[src/rtl/cpu_pkg.sv]
// Shared datapath constants for the CPU: word/immediate widths and the
// immediate-extender mode encodings.
package cpu_pkg;

   localparam int WORD_W = 32;
   localparam int IMM_W  = 16;

   localparam logic [1:0] SE_SEXT   = 2'b00;
   localparam logic [1:0] SE_ZEXT   = 2'b01;
   localparam logic [1:0] SE_BRANCH = 2'b10;
   localparam logic [1:0] SE_UPPER  = 2'b11;

endpackage

[src/rtl/extend_core.sv]
// Combinational immediate widener: selects sign-, zero-, branch- or
// upper-extension of the raw immediate field.
module extend_core
   import cpu_pkg::*;
#(
   parameter int IN_W  = IMM_W,
   parameter int OUT_W = WORD_W
) (
   input  logic [IN_W-1:0]  se_in,
   input  logic [1:0]       mode,
   output logic [OUT_W-1:0] se_out
);

   logic [OUT_W-1:0] sext;
   logic [OUT_W-1:0] zext;
   logic [OUT_W-1:0] branch;
   logic [OUT_W-1:0] upper;

   // Casts rather than replication so that IN_W == OUT_W needs no zero-width fill.
   assign sext   = OUT_W'($signed(se_in));
   assign zext   = OUT_W'(se_in);
   assign branch = sext << 2;
   assign upper  = zext << (OUT_W - IN_W);

   always_comb begin
      se_out = sext;
      case (mode)
         SE_SEXT:   se_out = sext;
         SE_ZEXT:   se_out = zext;
         SE_BRANCH: se_out = branch;
         SE_UPPER:  se_out = upper;
         default:   se_out = sext;
      endcase
   end

endmodule

[src/rtl/sign_extend.sv]
// Immediate extender: combinational result for the single-cycle ALU-B mux
// plus a registered, valid-qualified copy for a pipelined ID/EX stage.
module sign_extend
   import cpu_pkg::*;
#(
   parameter int IN_W  = IMM_W,
   parameter int OUT_W = WORD_W
) (
   input  logic             clk,
   input  logic             reset,
   input  logic [IN_W-1:0]  se_in,
   input  logic [1:0]       mode,
   input  logic             valid_in,
   output logic [OUT_W-1:0] se_out,
   output logic [OUT_W-1:0] se_out_q,
   output logic             valid_out
);

   extend_core #(
      .IN_W  (IN_W),
      .OUT_W (OUT_W)
   ) u_core (
      .se_in  (se_in),
      .mode   (mode),
      .se_out (se_out)
   );

   // Data register only loads on valid so a bubble leaves the last operand visible.
   always_ff @(posedge clk or posedge reset) begin
      if (reset) begin
         se_out_q  <= '0;
         valid_out <= 1'b0;
      end else begin
         valid_out <= valid_in;
         if (valid_in) begin
            se_out_q <= se_out;
         end
      end
   end

endmodule

[config.mk]
export PLATFORM = ihp-sg13g2
export DESIGN_NAME = sign_extend
export DESIGN_NICKNAME = d
export VERILOG_FILES = /design/src/rtl/cpu_pkg.sv /design/src/rtl/extend_core.sv /design/src/rtl/sign_extend.sv
export SDC_FILE = /design/constraint.sdc
export NUM_CORES = 1
export LEC_CHECK = 0
export BUFFER_PORTS_ARGS = -buffer_cell sg13g2_buf_2
export CORE_ASPECT_RATIO = 1.2
export CORE_MARGIN = 18
export CORE_UTILIZATION = 36
export DETAILED_ROUTE_END_ITERATION = 7
export MAX_ROUTING_LAYER = Metal4
export SLEW_MARGIN = 20
export SYNTH_ARGS = -nofsm -noshare
export SYNTH_HDL_FRONTEND = slang
export SYNTH_SLANG_ARGS = --single-unit
[constraint.sdc]
create_clock -name clk -period 2.3 [get_ports clk]
set_clock_uncertainty 0.15 [all_clocks]
set_input_delay 0.23 -clock clk [delete_from_list [all_inputs] [get_ports clk]]
set_output_delay 0.23 -clock clk [all_outputs]
set_load 0.02 [all_outputs]
==> After elaboration in Yosys (flattened, before gate mapping) <==
Cells that the tools add are included.
{ "totals": {"ff_bits": 33, "input_bits": 21, "output_inout_bits": 65} }
{ "op_classes": {"n_eq_ne": 3, "n_mux": 1, "n_reduce_logical": 1} }
{ "ops": {"columns": ["operator", "n"], "rows": [
  ["$pmux 32 s4", 1],
  ["$eq 2x2->1 const B", 2],
  ["$eq 2x1->1 const B", 1],
  ["$logic_not 2->1", 1]
]} }

==> Logic depth before layout (Yosys ltp) <==
Gate-level depths: netlist (run 1).
{ "logic_depth": {"depth_word": 2, "mapped_depth": 5} }

==> Hierarchy <==
A second synthesis (run 1) with hierarchy kept.
{ "hier_totals": {"cells_unflattened": 127, "hier_area_um2": 3066.3} }
{ "by_module_without_submodules": {"columns": ["module", "n_inst", "cells_per_inst", "area_each_um2", "seq_area_each_um2"], "rows": [
  ["sign_extend", 1, 70, 2387.8, 1616.6],
  ["extend_core", 1, 57, 678.6, 0.0]
]} }

==> Worst setup path after synthesis (run 1) <==
OpenSTA, ideal clock, no wires.
{ "synth_timing": {"path_type": "input to output", "start": "input port mode[0]", "end": "output port se_out[17]", "arrival_ps": 629, "t_required_ps": 1920, "slack_ps": 1291, "stages": 4, "path_buffers": 2, "cell_sequence": "and2_1 -> buf_4 -> buf_8 -> a21o_1"} }
{ "synth_between": {"elab_chain_len": 2, "elab_cells_between_ends": 5, "cone_classes": "eq/ne (3); mux (1); reduce/logical (1)"} }
{ "synth_rtl": {"columns": ["element", "line", "text"], "rows": [
  ["start, declared", "sign_extend.sv:12", "input logic [1:0] mode,"],
  ["$eq 2x2->1, or another cell as far along", "extend_core.sv:27", "case (mode)"],
  ["$pmux 32 s4 *", "extend_core.sv:27", null],
  ["end, declared", "sign_extend.sv:14", "output logic [OUT_W-1:0] se_out,"]
]} }
Mark *: on every way between the ends. The rest lies on a longest branch, timed or not.

==> Final worst setup path (run 1) <==
{ "layout_timing": {"start": "input port mode[1]", "end": "output port se_out[19]"} }
The elaborated chain is that of the path after synthesis.

==> results of run 1 <==
==> layout make-up <==
| type | instances | area share (%) |
|---|---|---|
| timing repair buffer | 101 | 23.2 |
| clock inverter | 7 | 0.986 |
| sequential | 33 | 41.9 |
| inverter | 1 | 0.141 |
| multi-input combinational | 84 | 30.4 |
| clock buffer | 9 | 3.38 |
==> per-stage QoR <==
step                utilization [%]  total power, µW  hold slack, ns  setup slack, ns  cells
floorplan                         -             1030           0.112             1.14    128
global placement               47.4             1140           0.159            0.752    218
detailed placement             47.4             1140           0.160            0.709    218
CTS                            49.6             1440          0.0174            0.695    234
global route                   49.8             1490           0.120            0.563    235
finish                         49.8             1430           0.139            0.709    235
==> critical path, stage by stage <==
cell	delay, ns
buf_2	0.09
buf_1	0.16
and2_1	0.17
buf_1	0.13
buf_1	0.16
a21o_1	0.16
buf_2	0.11
==> metal layers <==
layer,vias up,global-route usage [%]
Metal1,679,-
Metal2,552,17.9
Metal3,2,8.56
Metal4,0,0
Metal5,-,-
==> cells by family after synthesis <==
family          Yosys count  share of synthesized area (%)
compound gates           28                           12.0
buf+inv                  11                           5.06
flops                    33                           55.0
mux                      34                           21.0
simple gates             22                           6.97
==> worst min path at each step <==
stage / start / slack [ns] / end / cells after the start
2_1_floorplan: valid_in / 0.11 / valid_out$_DFF_PP0_ / 0
3_3_place_gp: se_out_q[4]$_DFFE_PP0P_ / 0.16 / se_out_q[4]$_DFFE_PP0P_ / 1
3_5_place_dp: se_out_q[18]$_DFFE_PP0P_ / 0.16 / se_out_q[18]$_DFFE_PP0P_ / 1
4_1_cts: valid_in / 0.02 / valid_out$_DFF_PP0_ / 1
5_1_grt: se_in[0] / 0.12 / se_out_q[0]$_DFFE_PP0P_ / 3
6_report: mode[1] / 0.14 / se_out_q[0]$_DFFE_PP0P_ / 3
==> Yosys cell counts, drive strengths merged <==
| cell type | instances |
|---|---|
| dfrbpq | 33 |
| and2 | 2 |
| nand2b | 2 |
| mux2 | 34 |
| nor2b | 17 |
| a21o | 27 |
| o21ai | 1 |
| buf | 10 |
| nand2 | 1 |
| inv | 1 |
==> registers in the layout (all words and copies together) (netlist names) <==
name / cells
valid_out: 1
se_out_q: 32
==> power by group <==
part | internal [µW] | switching (µW) | total (µW)
clock network | 152 | 141 | 293
registers | 848 | 19.2 | 867
logic | 124 | 142 | 265
total | 1120 | 302 | 1430
==> impl_results.md, run 1 <==
- RSZ-0062 raised after global routing: no
- Worst-Skew Late Latency: 0.22 ns
- Final instance area: 3860 µm²
- Most common cell after layout, fill and taps aside: buf_2
- Data arrival time of the worst path: 1.21 ns
- Die ar.: 16000 µm²
- Final hold vios: 0
- Worst setup path endpoint: se_out[19]
- Critical Path Start Type: input pin
- # diodes: 0
- Vias in the first global route: 1378
- DP Wirelength: 5720 µm
- # Post-CTS Setup Buffers: 0
- Die Span X: 119 µm
- Power per Cell Area: 369 nW/µm²
- Fill cells: 464
- Initial DRC count: 69
- Worst hold path type: in -> reg
- Leak pwr: 0.265 µW
- Synth top area cells: dfrbpq_1, mux2_1, a21o_1
- Register area share after synthesis: 55.0%
- Worst-path clk slew: 0.04 ns
- 1st-pass router iterations: 4
- Final TNS setup: 0 ns
- # Taps: 0
- Cts bufs inserted: 9
- Post-route ant nets: 0
- Largest net degree at the start of global routing: 9
- Cts repair resizes: 0
- Die Ht: 135 µm
- Wire length per cell: 29.8 µm
- Fraction of layout cells with a size suffix above 1: 41.3%
- Max VDD drop: 2.85 mV
- CTS tree: built
- Vias per cell: 5.25
- Netlist cell types: 15
- Max Fclk: 628 MHz
- Final slew viol count: 0
- Sequential standard cell area: 1620 µm²
- GP Congestion: 0.630
- CTS max path bufs: 2
- Min Clock Period, post-route: 1.59 ns
- Tightest Pin Transition: 0.232 ns
- Worst R2R Setup Slack: 1.74 ns
- RR Startpoint: se_out_q[6]$_DFFE_PP0P_
- Post-DP Area: 3680 µm²
- Critical Path Start: mode[1]
- Drt total wl: 7010 µm
- Mapped Cells: 128
- Net Count, Synth: 149
- Antenna violations before repair: 0
- Most frequent cells in the layout: buf_2, mux2_1, dfrbpq_1
- CP max FO: 8
- P&R area growth vs syn: 31.3%
- Total GRT Usage: 8.79%
- Crit path kind: in -> out
- Post-layout net count: 251
- Yosys top cell area share: 55.0%
- Worst r2r path cells: 1
- Tcrit/Tclk final: 69.2%
- Routed length on Metal2: 4230 µm
- DR WL Metal4: 18 µm
- CTS Sinks: 33
- Clk root buf: buf_4
- Max Cap Viol: 0
- Std cell rows: 25
- Worst reg2reg path endpoint: se_out_q[6]$_DFFE_PP0P_
- H-tree depth: 3
- CP endpoint kind: primary output
- Area of the multi-input gates: 1180 µm²
- Global-route wire length before repair: 10200 µm
- Grt total ovfl: 0
- Post-synth top area cell: dfrbpq_1
- Core Box Area: 7760 µm²
- I/O pin count: 86
- CP required: 1.92 ns
- Starting density of the core: 37.9%
- Metal3 WL: 2760 µm
- Pins over their fanout limit: 0
- Slew margin rel.: 90.7%
- Highest Signal Layer: Metal4
- Seq cells post-synth: 33
- Setup-failing EPs final: 0
- DRC: 0
- Total number of yosys warnings: 1
- IO Port Bufs: 85
- Hold buffers post-CTS: 0
- Vias: 1233
- Status: completed
- Mapped cell area: 2940 µm²
- Syn Area/Cell: 23.0 µm²
Power figures use the tool's default switching activity.
==> run 2: changes to the inputs <==
- ABC_AREA: not set -> 1
- PLACE_DENSITY: not set -> 0.66
- clock period: 2.3 -> 1.45 ns (I/O delays scaled with it)
==> impl_results.md, run 2 <==
- Tcrit/Tclk final: 82.6%
- Largest register by flop count: se_out_q
- CP most frequent cell: buf_2
- Global-route wire length before repair: 11500 µm (+13%)
- WP buf/inv: 3 (-2)
- Starting density of the core: 36.8% (-1.1 points)
- Most frequent cells in the layout: buf_2, nand2_1, o21ai_1
- Die Span X: 119 µm (+0.70%)
- Std cell rows: 26 (+4.0%)
- Status: completed
- Max reg flops: 32 (unchanged)
- Max VDD drop: 7.01 mV (+150%)
- Antenna violations before repair: 0 (unchanged)
- # diodes: 0 (unchanged)
- Crit path kind: in -> out
- Fraction of layout cells with a size suffix above 1: 31.6% (-9.6 points)
- Power per Cell Area: 554 nW/µm² (+50%)
- Vias in the first global route: 1711 (+24%)
- Grt total ovfl: 0 (unchanged)
- Data arrival time of the worst path: 0.90 ns (-0.31 ns)
- Post-layout net count: 332 (+32%)
- # Taps: 0 (unchanged)
- Area of the multi-input gates: 1050 µm² (-10%)
- Pins over their fanout limit: 0 (unchanged)
- Max Cap Viol: 0 (unchanged)
- Commonest cells post-synth: nand2_1, o21ai_1, dfrbpq_1, inv_1, buf_1
- Mapped Cells: 206 (+61%)
- Register area share after synthesis: 53.9% (-1.1 points)
- Total number of yosys warnings: 1 (unchanged)
- CTS max path bufs: 2 (unchanged)
- Max Fclk: 835 MHz
- Vias: 1610 (+31%)
- Final slew viol count: 0 (unchanged)
- Most common cell after layout, fill and taps aside: buf_2
- Dominant synthesized flop cell: dfrbpq_1
- Cell with the most instances after synthesis: nand2_1
- Seq cells post-synth: 33 (unchanged)
- CP max FO: 8 (unchanged)
- H-tree depth: 3 (unchanged)
- Critical-path top delay cell: buf_1
- Yosys top cell area share: 53.9% (-1.1 points)
- Top Registers: se_out_q x32, valid_out x1
- DP Wirelength: 6430 µm (+12%)
- Worst-path clk slew: 0.04 ns (about the same)
- CP endpoint kind: primary output
- Final TNS setup: 0 ns (unchanged)
- Sequential standard cell area: 1620 µm² (unchanged)
- Critical Path Start Type: input pin
- Vias per cell: 5.09 (-2.9%)
- Wire length per cell: 24.3 µm (-19%)
- Final instance area: 3970 µm² (+2.9%)
- 1st-pass router iterations: 4 (unchanged)
- GP Congestion: 0.639 (+1.5%)
- Min Clock Period, post-route: 1.20 ns
- DRC: 0 (unchanged)
- Crit-path cells: buf_2 > nand2_2 > buf_1 > o21ai_1 > buf_2
- Synth top area cells: dfrbpq_1, nand2_1, o21ai_1
- Fill cells: 541 (+17%)
- Tightest Pin Transition: 0.217 ns (-0.0150 ns)
- Slowest stage delay, CP: 0.18 ns (about the same)
- Setup-failing EPs final: 0 (unchanged)
- Worst-Skew Late Latency: 0.22 ns (about the same)
- Leak pwr: 0.275 µW (+3.7%)
- P&R area growth vs syn: 32.4%
- Slew margin rel.: 91.3% (+0.60 points)
- Cts bufs inserted: 9 (unchanged)
- Netlist cell types: 16 (+1)
- Total GRT Usage: 9.54% (+0.75 points)
- Mapped cell area: 3000 µm² (+2.0%)
- Drt total wl: 7670 µm (+9.4%)
- Net Count, Synth: 227 (+52%)
- Post-route ant nets: 0 (unchanged)
- # Post-CTS Setup Buffers: 0 (unchanged)
- Final hold vios: 0 (unchanged)
- Syn Area/Cell: 14.6 µm² (-37%)
- Delay-heaviest family, CP: buffers and inverters
- CTS Sinks: 33 (unchanged)
- CP required: 1.15 ns (-0.77 ns)
- CTS tree: built
- Core Box Area: 8160 µm² (+5.2%)
- Die ar.: 16200 µm² (+1.5%)
- Clk root buf: buf_4
- Cts repair resizes: 0 (unchanged)
- Post-DP Area: 3800 µm² (+3.5%)
- Largest net degree at the start of global routing: 9 (unchanged)
- I/O pin count: 86 (unchanged)
- Worst hold path type: in -> reg
- IO Port Bufs: 85 (unchanged)
- Die Ht: 136 µm (+0.74%)
- Hold buffers post-CTS: 0 (unchanged)
- Post-synth top area cell: dfrbpq_1
- RSZ-0062 raised after global routing: no
- Initial DRC count: 70 (+1.4%)
## run 2: cell count changes in the layout (fill, tap and decap cells not counted), moves of 15 or more
cell / change
o21ai_1: +41
nor2b_1: -15
nand2_1: +73
inv_1: +31
mux2_1: -30
a21o_1: -27
## run 2: metal layers
layer	global-route usage, %	routed length (µm)	vias to the layer above
Metal1	-	-	884
Metal2	19.5	4490	681
Metal3	8.90	2850	45
Metal4	0.419	323	0
Metal5	-	0	-
## run 2: logic make-up after synthesis
group	Yosys count	share of synthesized area (%)
multiplexers	3	1.81
AND/OR/NAND/NOR	82	20.3
AO/OA/AOI/OAI	43	13.0
buffers and inverters	45	11.0
flip-flops	33	53.9
## run 2: metrics by stage
stage	setup WS, ns	total power (µW)	instances	util (%)	hold WS (ns)
3_3_place_gp	0.269	1750	300	46.6	0.131
5_1_grt	0.175	2300	316	48.7	0.0382
4_1_cts	0.244	2220	316	48.7	0.0356
2_1_floorplan	0.375	1580	206	-	0.0272
6_report	0.253	2200	316	48.7	0.0497
3_5_place_dp	0.245	1760	300	46.6	0.135
## run 2: final timing paths
path                                     startpoint                       end  slack (ns)  depth (start not counted)
setup / recovery                            mode[1]                 se_out[6]        0.25                          5
hold / removal                             valid_in       valid_out$_DFF_PP0_        0.05                          2
setup reg to reg           se_out_q[24]$_DFFE_PP0P_  se_out_q[24]$_DFFE_PP0P_        0.86                          2
hold reg to reg            se_out_q[25]$_DFFE_PP0P_  se_out_q[25]$_DFFE_PP0P_        0.14                          2
max in group asynchronous                     reset  se_out_q[28]$_DFFE_PP0P_        0.74                          4
min in group asynchronous                     reset   se_out_q[3]$_DFFE_PP0P_        0.11                          2
## run 2: power breakdown
| group | internal (µW) | switching (µW) |
|---|---|---|
| clock | 241 | 221 |
| sequential | 1330 | 25.2 |
| combinational | 141 | 242 |
## run 2: area by class of cell
class                      instances  share of cell area, %
timing repair buffer             105                   23.5
sequential                        33                   40.7
clock buffer                       9                   3.29
clock inverter                     7                  0.959
multi-input combinational        128                   26.5
inverter                          34                   5.02
==> run 3: changes to the inputs <==
- clock period: 1.45 -> 1.1 ns (I/O delays scaled with it)
==> impl_results.md, run 3 (synthesis results as in run 2) <==
- Status: completed
- Max VDD drop: 7.70 mV (+9.9%)
- Slew margin rel.: 93.0% (+1.6 points)
- 1st-pass router iterations: 4 (unchanged)
- Metal3 WL: 3020 µm (+5.7%)
- Max reg flops: 32 (unchanged)
- Worst hold path type: in -> reg
- Data arrival time of the worst path: 1.00 ns (+0.10 ns)
- Dpl cells: 306 (+2.0%)
- Core Box Area: 8160 µm² (unchanged)
- Total GRT Usage: 9.41% (-0.13 points)
- # Taps: 0 (unchanged)
- P&R area growth vs syn: 37.8%
- Largest register by flop count: se_out_q
- Final slew viol count: 0 (unchanged)
- Worst-Skew Late Latency: 0.23 ns (about the same)
- Post-route ant nets: 0 (unchanged)
- IO Port Bufs: 85 (unchanged)
- Die ar.: 16200 µm² (unchanged)
- Tightest Pin Transition: 0.176 ns (-0.0407 ns)
- Delay-heaviest family, CP: buffers and inverters
- Setup-failing EPs final: 0 (unchanged)
- I/O pin count: 86 (unchanged)
- Fill cells: 520 (-3.9%)
- CP max FO: 8 (unchanged)
- Most common cell after layout, fill and taps aside: buf_2
- Initial DRC count: 98 (+40%)
- Highest Signal Layer: Metal4
- Cts repair resizes: 0 (unchanged)
- Finished Layout Cells: 326 (+3.2%)
- Wire length per cell: 23.9 µm (-1.7%)
- Final core utilization: 50.7% (+2.0 points)
- Routed length on Metal2: 4680 µm (+4.1%)
- Post-layout net count: 342 (+3.0%)
- DR WL Metal4: 83 µm (-74%)
- # diodes: 0 (unchanged)
- Pins over their fanout limit: 0 (unchanged)
- Critical-path top delay cell: dlygate4sd3_1
- CTS Sinks: 33 (unchanged)
- Critical Path Start Type: input pin
- Cts bufs inserted: 9 (unchanged)
- DRC: 0 (unchanged)
- RSZ-0062 raised after global routing: no
- Fraction of layout cells with a size suffix above 1: 32.2% (+0.56 points)
- Global-route wire length before repair: 11300 µm (-1.9%)
- CP endpoint kind: flip-flop
- Top Registers: se_out_q x32, valid_out x1
- Vias per cell: 5.10 (about the same)
- Die Span X: 119 µm (unchanged)
- WP buf/inv: 4 (+1)
- Drt total wl: 7780 µm (+1.4%)
- Most frequent cells in the layout: buf_2, nand2_1, o21ai_1
- Max Fclk: 950 MHz
- Crit path kind: in -> reg
- Final hold vios: 0 (unchanged)
- Hold_ws: 0.0142 ns (-0.0355 ns)
- H-tree depth: 3 (unchanged)
- DP Wirelength: 6450 µm (+0.26%)
- Grt total ovfl: 0 (unchanged)
- Clk root buf: buf_4
- Tcrit/Tclk final: 95.7%
- Max Cap Viol: 0 (unchanged)
- GP Congestion: 0.625 (-2.2%)
- Power Total: 2940 µW (+34%)
- Crit-path cells: dlygate4sd3_1 > buf_2 > buf_8 > buf_1 > nand2_1 > o21ai_1
- Largest net degree at the start of global routing: 9 (unchanged)
- Final TNS setup: 0 ns (unchanged)
- Antenna violations before repair: 0 (unchanged)
- Leak pwr: 0.271 µW (-1.5%)
- Min Clock Period, post-route: 1.05 ns
- Worst-path clk slew: 0.04 ns (about the same)
- Starting density of the core: 36.8% (unchanged)
- CTS tree: built
- Die Ht: 136 µm (unchanged)
- Power per Cell Area: 711 nW/µm² (+28%)
- Std cell rows: 26 (unchanged)
- CTS max path bufs: 2 (unchanged)
- # Post-CTS Setup Buffers: 0 (unchanged)
- Slowest stage delay, CP: 0.36 ns (+0.18 ns)
- Hold buffers post-CTS: 4 (+4)
- Vias in the first global route: 1687 (-1.4%)
- CP required: 1.05 ns (-0.10 ns)
- Vias: 1662 (+3.2%)
[run 3: cell types whose count changed in the layout (fill, tap and decap cells not counted)]
| cell | change |
|---|---|
| buf_1 | +1 |
| buf_2 | +2 |
| dlygate4sd3_1 | +4 |
| buf_8 | +3 |
[run 3: through the flow]
stage          instance area, µm²  setup WS [ns]
4_1_cts                      4140         0.0639
6_report                     4140         0.0474
2_1_floorplan                3000         0.0603
3_5_place_dp                 3900         0.0838
3_3_place_gp                 3900         0.0936
5_1_grt                      4140        0.00801
[run 3: path summary, 6_finish.rpt]
check,start,to,slack [ns],cells past startpoint
max reg2reg,se_out_q[23]$_DFFE_PP0P_,se_out_q[23]$_DFFE_PP0P_,0.52,2
min in group asynchronous,reset,se_out_q[6]$_DFFE_PP0P_,0.38,3
max,valid_in,se_out_q[30]$_DFFE_PP0P_,0.05,6
max in group asynchronous,reset,se_out_q[29]$_DFFE_PP0P_,0.13,5
min,se_in[2],se_out_q[2]$_DFFE_PP0P_,0.01,5
min reg2reg,se_out_q[25]$_DFFE_PP0P_,se_out_q[25]$_DFFE_PP0P_,0.14,2
[run 3: layer usage]
metal	GRT usage, %	up-vias
Metal1	-	900
Metal2	18.6	744
Metal3	9.59	18
Metal4	0	0
Metal5	-	-
[run 3: power breakdown]
part | internal, µW | switching, µW
sequential | 1750 | 33.4
clock | 318 | 307
combinational | 206 | 325
[run 3: area by class of cell]
type | count | area, µm² | area share, %
Clock buffer | 9 | 131 | 3.16
Clock inverter | 7 | 38.1 | 0.921
Inverter | 34 | 200 | 4.83
Multi-Input combinational cell | 128 | 1050 | 25.5
Sequential cell | 33 | 1620 | 39.1
Timing Repair Buffer | 115 | 1100 | 26.5
[run 3: worst register-to-register path, stage by stage (launching register included)]
cell and delay, ns:
dfrbpq_1 0.19, inv_1 0.03, o21ai_1 0.08
